===== config.mk =====
export PLATFORM = ihp-sg13g2
export DESIGN_NAME = mem_arbiter
export DESIGN_NICKNAME = d
export VERILOG_FILES = /design/src/rtl/mem_arbiter.sv
export SDC_FILE = /design/constraint.sdc
export NUM_CORES = 1
export LEC_CHECK = 0
export CORE_ASPECT_RATIO = 0.6
export CORE_MARGIN = 20
export CORE_UTILIZATION = 30
export DETAILED_ROUTE_END_ITERATION = 16
export DONT_BUFFER_PORTS = 1
export PLACE_DENSITY = 0.42
export SLEW_MARGIN = 5
export SYNTH_ARGS = -nofsm -noshare
export SYNTH_HDL_FRONTEND = slang
export SYNTH_SLANG_ARGS = --single-unit

===== constraint.sdc =====
create_clock -name clk -period 0.9 [get_ports clk]
set_input_delay 0.045 -clock clk [delete_from_list [all_inputs] [get_ports clk]]
set_output_delay 0.045 -clock clk [all_outputs]
set_load 0.01 [all_outputs]

===== src/rtl/mem_arbiter.sv =====
// rtl/mem_arbiter.sv - two-requester arbiter for the core memory port
// Core vs loader/debug port: round-robin when unlocked, locked loader bursts with a forced core slot.
`ifndef MEM_PAUSE
`define MEM_PAUSE 2'b00
`endif
`ifndef MEM_READ
`define MEM_READ 2'b01
`endif
`ifndef MEM_WRITE
`define MEM_WRITE 2'b10
`endif
`ifndef DATA_WIDTH
`define DATA_WIDTH 8
`endif

module mem_arbiter #(
   parameter int DATA_W    = `DATA_WIDTH,
   parameter int ADDR_W    = 8,
   parameter int MAX_BURST = 8
) (
   input  logic              clk,
   input  logic              rst_n,
   input  logic              i_core_req,
   input  logic [1:0]        i_core_action,
   input  logic [ADDR_W-1:0] i_core_addr,
   input  logic [DATA_W-1:0] i_core_wdata,
   output logic              o_core_gnt,
   output logic              o_core_rvalid,
   output logic [DATA_W-1:0] o_core_rdata,
   input  logic              i_ldr_req,
   input  logic              i_ldr_lock,
   input  logic [1:0]        i_ldr_action,
   input  logic [ADDR_W-1:0] i_ldr_addr,
   input  logic [DATA_W-1:0] i_ldr_wdata,
   output logic              o_ldr_gnt,
   output logic              o_ldr_rvalid,
   output logic [DATA_W-1:0] o_ldr_rdata,
   output logic [1:0]        o_mem_action,
   output logic [ADDR_W-1:0] o_mem_addr,
   output logic [DATA_W-1:0] o_mem_wdata,
   input  logic [DATA_W-1:0] i_mem_rdata
);

   localparam int CNT_W = $clog2(MAX_BURST + 1);

   typedef enum logic {UNLOCKED = 1'b0, LOCKED = 1'b1} state_t;

   state_t           state_q, state_d;
   logic [CNT_W-1:0] count_q, count_d;
   logic             last_ldr_q, last_ldr_d;
   logic             core_rvalid_q, ldr_rvalid_q;
   logic             core_valid, ldr_valid, burst_full;

   assign core_valid = i_core_req && (i_core_action == `MEM_READ || i_core_action == `MEM_WRITE);
   assign ldr_valid  = i_ldr_req  && (i_ldr_action  == `MEM_READ || i_ldr_action  == `MEM_WRITE);
   assign burst_full = (count_q == CNT_W'(MAX_BURST));

   always_ff @(posedge clk) begin
      if (!rst_n) begin
         state_q       <= UNLOCKED;
         count_q       <= '0;
         last_ldr_q    <= 1'b1;
         core_rvalid_q <= 1'b0;
         ldr_rvalid_q  <= 1'b0;
      end else begin
         state_q       <= state_d;
         count_q       <= count_d;
         last_ldr_q    <= last_ldr_d;
         core_rvalid_q <= o_core_gnt && (i_core_action == `MEM_READ);
         ldr_rvalid_q  <= o_ldr_gnt  && (i_ldr_action  == `MEM_READ);
      end
   end

   always_comb begin
      state_d    = state_q;
      count_d    = count_q;
      last_ldr_d = last_ldr_q;
      if (o_core_gnt)
         last_ldr_d = 1'b0;
      else if (o_ldr_gnt)
         last_ldr_d = 1'b1;
      case (state_q)
         UNLOCKED: begin
            if (o_ldr_gnt && i_ldr_lock) begin
               state_d = LOCKED;
               count_d = CNT_W'(1);
            end
         end
         LOCKED: begin
            // A loader that stops requesting releases the lock in that same cycle.
            if (!ldr_valid) begin
               state_d = UNLOCKED;
               count_d = '0;
            end else if (o_core_gnt) begin
               count_d = '0;
            end else if (!i_ldr_lock) begin
               state_d = UNLOCKED;
               count_d = '0;
            end else if (!burst_full) begin
               count_d = count_q + CNT_W'(1);
            end
         end
         default: begin
            state_d = UNLOCKED;
            count_d = '0;
         end
      endcase
   end

   always_comb begin
      o_core_gnt   = 1'b0;
      o_ldr_gnt    = 1'b0;
      o_mem_action = `MEM_PAUSE;
      o_mem_addr   = '0;
      o_mem_wdata  = '0;
      if (rst_n) begin
         if (state_q == LOCKED) begin
            // Saturated burst count holds until the core is actually waiting.
            if (burst_full && core_valid)
               o_core_gnt = 1'b1;
            else if (ldr_valid)
               o_ldr_gnt = 1'b1;
            else if (core_valid)
               o_core_gnt = 1'b1;
         end else if (core_valid && ldr_valid) begin
            o_core_gnt = last_ldr_q;
            o_ldr_gnt  = !last_ldr_q;
         end else begin
            o_core_gnt = core_valid;
            o_ldr_gnt  = ldr_valid;
         end
      end
      if (o_core_gnt) begin
         o_mem_action = i_core_action;
         o_mem_addr   = i_core_addr;
         o_mem_wdata  = i_core_wdata;
      end else if (o_ldr_gnt) begin
         o_mem_action = i_ldr_action;
         o_mem_addr   = i_ldr_addr;
         o_mem_wdata  = i_ldr_wdata;
      end
   end

   assign o_core_rvalid = core_rvalid_q && rst_n;
   assign o_ldr_rvalid  = ldr_rvalid_q  && rst_n;
   assign o_core_rdata  = i_mem_rdata;
   assign o_ldr_rdata   = i_mem_rdata;

endmodule


==> qor.txt, run 1 <==
Outcome: finished with violations
Failing checks: negative hold slack, negative setup slack
CTS tree: done
RSZ-0062 raised after global routing: true
Pins over their fanout limit: 0
Pre-CTS setup slack: -0.06934 ns
Die area: 0.01478 mm²
CTS root buffer: buf_4
Crit path max fanout: 4
Routed wire length: 5848 µm
Tap Cells: 0
Detail Route Antenna Nets: 0
CP Data Arrival Time: 1.01 ns
Routability cong.: 0.5749
Count of different cell masters after synthesis: 25
H-tree depth reported by CTS: 1
Inserted Diodes: 0
Pwr Density: 430.9 mW/mm²
Critical Path RT: 0.85 ns
Post-DR wirelength/cell: 31.61 µm
Slew headroom: 92.38%
Yosys warns: 1
Crit. End Element: output port
Worst setup margin: -0.1504 ns
Chip height: 102.5 µm
# port buffers: 0
Worst min-delay path class: in2reg
Worst setup SP type: flop
First-pass GRT wire length: 8632 µm
Util after Layout: 36.60%
Max stage delay on crit path: 0.18 ns
Crit share post-route: 116.7%
Final Setup Violations: 20
Total clock sinks: 8
Final hold vios: 1
Total CTS buffers: 3
Die W: 144.2 µm
Number of max-cap violations: 0
Post-Route Skew: 0.005530 ns
Initial antenna violation count: 0
Layout overhead on the synthesized area: 10.12%
Row count: 15
Syn_area_per_cell: 11.56 µm²
Max Buffers Root-to-Sink: 2
Post-Layout Cell Count: 185
Initial Util: 33.24%
Worst-skew pair later-pin latency: 0.17 ns
Critical-path cell list: nor2b_2 -> nand3_1 -> a21oi_2 -> buf_2 -> buf_1 -> o21ai_1
Most common cell after layout, fill and taps aside: o21ai_1
Post-DP HPWL: 4705 µm
Share of cells above drive strength 1: 12.97%
Peak supply drop: 3.180 mV
Slew @ Worst Pin: 0.1909 ns
DRT iter0 DRCs: 67
Max Clock Freq: 952.0 MHz
Synthesized area: 0.001954 mm²
Seq/Total Area, Yosys: 20.06%
Leak Pwr: 239.4 nW
Post-Synthesis Cells: 169
Ports: 87
Final slew viol count: 0
First-pass DRT Iterations: 4
Yosys reg bits: 8
Area of the core: 0.005879 mm²
Vias: 1184
Hold slack: -0.004382 ns
Commonest non-fill, non-tap cells in the layout: o21ai_1, buf_1, nand2_1, and4_1
Clock transition at path regs: 0.04 ns
DRC viols: 0
Kind of critical path: reg2out
Slowest library cell on the worst path: dfrbpq_1
Placed insts: 173
Fin crit period: 1.050 ns
Total gr overflow: 0
Layout Nets: 236
Number of global-route vias before repair: 1210
Total negative slack: -2.443 ns
Total GRT Usage: 5.256%
Filler cell count: 407
Vias per std cell: 6.400
Pin count of the biggest net entering global routing: 27
-- metrics by stage --
stage | area, µm² | power [mW] | hold slack [ns]
floorplan | 2005 | 0.6792 | 0.1412
global placement | 1947 | 0.6904 | 0.09007
global route | 2152 | 0.9774 | 0.007918
finish | 2152 | 0.9271 | -0.004382
detailed placement | 1947 | 0.6945 | 0.09007
CTS | 2136 | 0.9368 | 0.002362
-- cell type report --
class                      count  area [µm²]  area share, %
multi-input combinational    125        1270          59.02
sequential                     8       391.9          18.21
timing repair buffer          37       366.5          17.03
tie                            8       58.06          2.698
clock buffer                   3       43.55          2.024
inverter                       4       21.77          1.012
-- critical path, delay by kind of cell, from the launching register on --
family / cells / cell delay (ns)
compound gates: 2 / 0.21
simple gates: 2 / 0.25
flops: 1 / 0.18
buf+inv: 2 / 0.20
-- synth_stat cells, drive strengths merged --
master	n	area, µm²
nor2b	5	45.36
nand4	1	10.89
nor2	7	50.80
o21ai	43	390.1
xor2	2	29.03
and3	4	50.80
nand2b	4	36.29
a21o	1	12.70
dfrbpq	8	391.9
nand2	21	152.4
inv	4	21.77
a21oi	4	36.29
and2	4	36.29
buf	31	301.2
tiehi	1	7.258
nor4	1	10.89
a22oi	1	10.85
nor3	2	18.14
nand3	4	36.29
and4	20	290.3
xnor2	1	14.52
-- worst paths after layout --
kind / startpoint / endpoint / slack, ns / depth (start not counted)
worst min register to register: count_q[3] / count_q[3] / 0.39 / 3
worst max-delay path: count_q[3] / o_mem_wdata[6] / -0.15 / 6
worst min-delay path: rst_n / count_q[0] / -0.004 / 2
worst max register to register: count_q[3] / count_q[3] / 0.02 / 6
-- per-layer routing --
metal   vias to the layer above  GRT usage (%)  wire [µm]
Metal5                        -              0          0
Metal4                        0         0.2506        265
Metal3                       66          9.588       2967
Metal2                      508          11.40       2616
Metal1                      610              -          -
-- timing repair --
item	in CTS	in global routing
hold endpoints to repair	2	1
setup endpoints to repair	22	23
setup buffers	6	1
hold buffers	2	1
pin swaps	22	2
resized for setup	13	3
gates cloned	0	0
-- cells by family (layout without fill, tap and decap cells) --
kind of cell	count (synthesis)	count (layout)	share of synthesized area, %
xor gates and xnor gates	3	3	2.228
and+or+nand+nor	73	73	37.79
other	1	8	0.3714
DFF	8	8	20.06
buffers and inverters	35	44	16.53
AOI/OAI and AO/OA	49	49	23.03
-- registers in the layout (all words and copies together) (netlist names) --
name,count
count_q,4
core_rvalid_q,1
last_ldr_q,1
ldr_rvalid_q,1
state_q,1
-- power breakdown --
group          switching [mW]  internal, mW
combinational           0.132        0.0914
sequential            0.00403         0.489
clock                  0.0880         0.122
No activity file was read; power rests on OpenSTA's default activity.
==> run 2: changes to the inputs <==
Settings changed: CORE_AREA set to 20 20 83 86, CORE_ASPECT_RATIO 0.6 to unset, CORE_MARGIN 20 to unset, CORE_UTILIZATION 30 to unset, DIE_AREA set to 0 0 103 106, PLACE_DENSITY 0.42 to 0.65.
==> run 2 against run 1 <==
Against the previous run:
- routed wire length is 11% lower
- non-clock buffer count is 5 lower
- global-route usage is 1.4 points higher
- via count is 1.3% higher
- highest routed layer unchanged
- the run ends with negative setup slack unresolved
- cell count is 2.7% lower
- register-to-register slack better by 0.02 ns
- critical endpoint is now o_mem_action[1]
==> qor.txt, run 2 (synthesized netlist as in run 1, its figures left out) <==
Max reg flops: 4
Total CTS buffers: 3
Vias: 1199
CTS root buffer: buf_2
Post-Layout Cell Count: 180
H-tree depth reported by CTS: 1
Placed insts: 170
Area of the core: 0.003774 mm²
Critical Path RT: 0.85 ns
Kind of critical path: reg2out
Total negative slack: -2.340 ns
Leak Pwr: 110.8 nW
Worst min-delay path class: in2reg
Worst-skew pair later-pin latency: 0.16 ns
Final slew viol count: 0
Die area: 0.01092 mm²
Max Clock Freq: 963.1 MHz
DRC viols: 0
Max Buffers Root-to-Sink: 2
Layout overhead on the synthesized area: 7.056%
Crit. End Element: output port
Worst setup margin: -0.1383 ns
Commonest non-fill, non-tap cells in the layout: o21ai_1, nand2_1, and4_1, buf_1, buf_2
Fin crit period: 1.038 ns
First-pass DRT Iterations: 4
Layout Nets: 231
Final Setup Violations: 20
DRT iter0 DRCs: 102
Total GRT Usage: 6.647%
Pwr Density: 408.1 mW/mm²
Slew @ Worst Pin: 0.2107 ns
# port buffers: 0
Initial Util: 51.78%
R2r startpoint: count_q[3]
Vias per std cell: 6.661
Pins over their fanout limit: 0
Placed inst area: 0.001903 mm²
Chip height: 106 µm
Most common cell after layout, fill and taps aside: o21ai_1
Reg with most FFs: count_q
Clock transition at path regs: 0.05 ns
Crit path max fanout: 4
CP Data Arrival Time: 0.99 ns
Crit path launch: count_q[3]
First-pass GRT wire length: 7891 µm
Peak supply drop: 2.558 mV
Detail Route Antenna Nets: 0
Ports: 87
Share of cells above drive strength 1: 13.89%
Row count: 16
Slew headroom: 91.60%
RSZ-0062 raised after global routing: true
Pin count of the biggest net entering global routing: 27
Crit share post-route: 115.4%
Routed wire length: 5201 µm
Post-Route Skew: 0.005260 ns
Die W: 103 µm
CTS tree: done
Routed wl Metal3: 2361 µm
Pre-CTS setup slack: -0.04502 ns
Tap Cells: 0
Final instance area: 0.002092 mm²
Post-DP HPWL: 4081 µm
Worst setup SP type: flop
Number of global-route vias before repair: 1180
Metal2 wire length: 2683 µm
Inserted Diodes: 0
Final hold vios: 0
Metal4 routed WL: 157 µm
Hold path start: i_ldr_req
Failing checks: negative setup slack
Hold slack: 0.01223 ns
Number of max-cap violations: 0
Total gr overflow: 0
Routability cong.: 0.5980
Post-DR wirelength/cell: 28.89 µm
Outcome: finished with violations
Initial antenna violation count: 0
Total clock sinks: 8
-- run 2: repair_timing --
action / 4_1_cts / 5_1_grt
resized for setup: 16 / 3
setup endpoints to repair: 22 / 25
hold buffers: 2 / 0
pin swaps: 22 / 5
setup buffers: 5 / 2
endpoints found under the hold margin: 2 / 0
-- run 2: critical path, stage by stage (launching register included) --
cell and delay, ns:
dfrbpq_1 0.19, nor2b_2 0.12, nand3_1 0.12, a21oi_2 0.17, buf_1 0.12, o21ai_1 0.13
-- run 2: per-layer routing --
layer	track usage [%]	share of wire, %
Metal2	17.56	52
Metal3	9.908	45
Metal4	0.3218	3.0
Metal5	0	0
-- run 2: final cells by class --
cell class,instances,area (µm²)
clock buffers,3,27.22
fillers,240,1682
inverters,4,21.77
multi-input cells,125,1265
flip-flops and latches,8,393.7
tie cells,8,58.06
repair buffers,32,326.6
-- run 2: through the flow --
step	power (mW)	utilization [%]
6_report	0.8536	55.43
5_1_grt	0.8949	55.43
4_1_cts	0.8526	55.10
3_5_place_dp	0.6785	50.43
3_3_place_gp	0.6724	50.43
2_1_floorplan	0.6792	-
-- run 2: worst paths after layout --
| kind | endpoint | slack, ns | depth (start not counted) |
|---|---|---|---|
| setup / recovery | o_mem_action[1] | -0.14 | 5 |
| hold / removal | last_ldr_q | 0.01 | 2 |
| setup reg to reg | ldr_rvalid_q | 0.04 | 5 |
| hold reg to reg | last_ldr_q | 0.39 | 3 |
-- run 2: report_power, final --
group | internal (mW) | switching [mW] | total (mW)
Combinational | 0.0918 | 0.129 | 0.221
Clock | 0.0658 | 0.0746 | 0.141
Sequential | 0.489 | 0.00375 | 0.492
==> run 3: changes to the inputs <==
Settings changed: CTS_BUF_LIST set to sg13g2_buf_8, SETUP_SLACK_MARGIN set to 0.3.
==> run 3 against run 2 <==
Against the previous run:
- flip-flop and latch count is the same
- highest routed layer unchanged
- first-iteration DRC count rose by 7.8%
- the run still ends with negative setup slack unresolved
- clock power is 140% higher
- clock skew down 0.0043 ns
- register-to-register slack worse by 0.05 ns
- setup slack improved by 0.022 ns
- clock-buffer cell count did not move
==> qor.txt, run 3 (synthesized netlist as in run 1, its figures left out) <==
Routability cong.: 0.6146
Critical Path RT: 0.85 ns
Initial Util: 51.78%
Critical-path cell list: nor2b_2 -> nand3_1 -> a21oi_2 -> buf_2 -> buf_8 -> o21ai_1
Tap Cells: 0
FF-to-FF path depth: 7
Commonest non-fill, non-tap cells in the layout: o21ai_1, nand2_1, and4_1, buf_1, buf_2
Total gr overflow: 0
Inserted Diodes: 0
Final slew viol count: 0
Worst min-delay path class: in2reg
Ports: 87
Pin count of the biggest net entering global routing: 27
Failing checks: negative setup slack
FF-to-FF End: last_ldr_q
DRC viols: 0
FF-to-FF setup slack: -0.01 ns
Outcome: finished with violations
CTS tree: done
Number of max-cap violations: 0
Worst setup SP type: flop
Peak supply drop: 3.952 mV
Slew headroom: 91.89%
Clock transition at path regs: 0.02 ns
Layout overhead on the synthesized area: 17.18%
First-pass DRT Iterations: 4
RSZ-0062 raised after global routing: true
Chip height: 106 µm
Fin crit period: 1.016 ns
Kind of critical path: reg2out
CP Data Arrival Time: 0.97 ns
Row count: 16
Pwr Density: 476.7 mW/mm²
Most common cell after layout, fill and taps aside: o21ai_1
Share of cells above drive strength 1: 20.97%
H-tree depth reported by CTS: 1
Pre-CTS setup slack: -0.04508 ns
Final Setup Violations: 21
Total CTS buffers: 3
Largest delay share family, worst path: simple AND/OR/NAND/NOR gates
Hold slack: 0.02964 ns
Max Clock Freq: 984.3 MHz
Hold path start: rst_n
Detail Route Antenna Nets: 0
Total GRT Usage: 6.791%
Post-DP HPWL: 4362 µm
Vias per std cell: 6.715
Routed wire length: 5543 µm
Layout Nets: 236
Leak Pwr: 110.7 nW
DRT iter0 DRCs: 110
Post-DR wirelength/cell: 29.80 µm
R2r startpoint: count_q[3]
First-pass GRT wire length: 8071 µm
Pins over their fanout limit: 0
Die area: 0.01092 mm²
Slew @ Worst Pin: 0.2033 ns
Max reg flops: 4
Total clock sinks: 8
Initial antenna violation count: 0
CTS root buffer: buf_8
Die W: 103 µm
Crit share post-route: 112.9%
Vias: 1249
Crit path buf inv count: 2
Worst setup margin: -0.1160 ns
Slowest library cell on the worst path: dfrbpq_1
Reg with most FFs: count_q
Crit path max fanout: 8
Number of global-route vias before repair: 1142
Post-Route Skew: 0.0009989 ns
# port buffers: 0
Worst hold path endpoint: count_q[0]
Hold path depth: 2
Area of the core: 0.003774 mm²
Crit. End Element: output port
Final hold vios: 0
Worst-skew pair later-pin latency: 0.12 ns
Max stage delay on crit path: 0.18 ns
Max Buffers Root-to-Sink: 2
-- run 3: worst max-delay path by stage --
stage | slack (ns) | endpoint | cells after the start | startpoint
floorplan | 0.10 | ldr_rvalid_q | 5 | count_q[3]
global placement | -0.01 | o_mem_addr[5] | 5 | state_q
detailed placement | -0.05 | o_mem_action[1] | 5 | count_q[3]
CTS | -0.09 | o_mem_action[1] | 5 | count_q[3]
global route | -0.16 | o_mem_wdata[6] | 6 | count_q[3]
finish | -0.12 | o_mem_action[1] | 6 | count_q[3]
-- run 3: cell type report --
type                    instances  area [µm²]
fillers                       207        1484
clock inverters                 1       5.443
repair buffers                 37       462.7
inverters                       4       21.77
tie cells                       8       58.06
flip-flops and latches          8       393.7
clock buffers                   3       70.76
multi-input cells             125        1277
-- run 3: what timing repair did --
| item | CTS | global route |
|---|---|---|
| endpoints found under the setup margin | 28 | 28 |
| resized for setup | 15 | 16 |
| endpoints found under the hold margin | 0 | 0 |
| setup buffers | 6 | 6 |
| hold buffers | 0 | 0 |
| pin swaps | 12 | 17 |
-- run 3: per-layer routing --
layer   vias to the layer above  global-route usage (%)  wire length, µm
Metal2                      569                   17.33             2652
Metal5                        -                       0                0
Metal4                        0                  0.2759              318
Metal1                      610                       -                -
Metal3                       70                   10.60             2573
-- run 3: through the flow --
step	std cells	TNS [ns]	cell area [µm²]	utilization (%)	power [mW]
floorplan	176	0	2054	-	0.6804
global placement	170	-0.02538	1958	51.88	0.6870
detailed placement	170	-0.5799	1958	51.88	0.6927
CTS	180	-1.491	2152	57.02	1.057
global route	186	-2.773	2290	60.67	1.133
finish	186	-1.938	2290	60.67	1.092
-- run 3: worst register-to-register path: stages, from the launching register on --
cell and delay [ns]:
dfrbpq_1 0.18, nor2b_2 0.12, nand3_1 0.13, buf_1 0.10
buf_2 0.07, a21oi_2 0.08, buf_1 0.08, nor2_1 0.03
-- run 3: power by group --
part | switching, mW | internal [mW]
Sequential | 0.00430 | 0.492
Combinational | 0.135 | 0.116
Clock | 0.0968 | 0.248
Total | 0.236 | 0.856
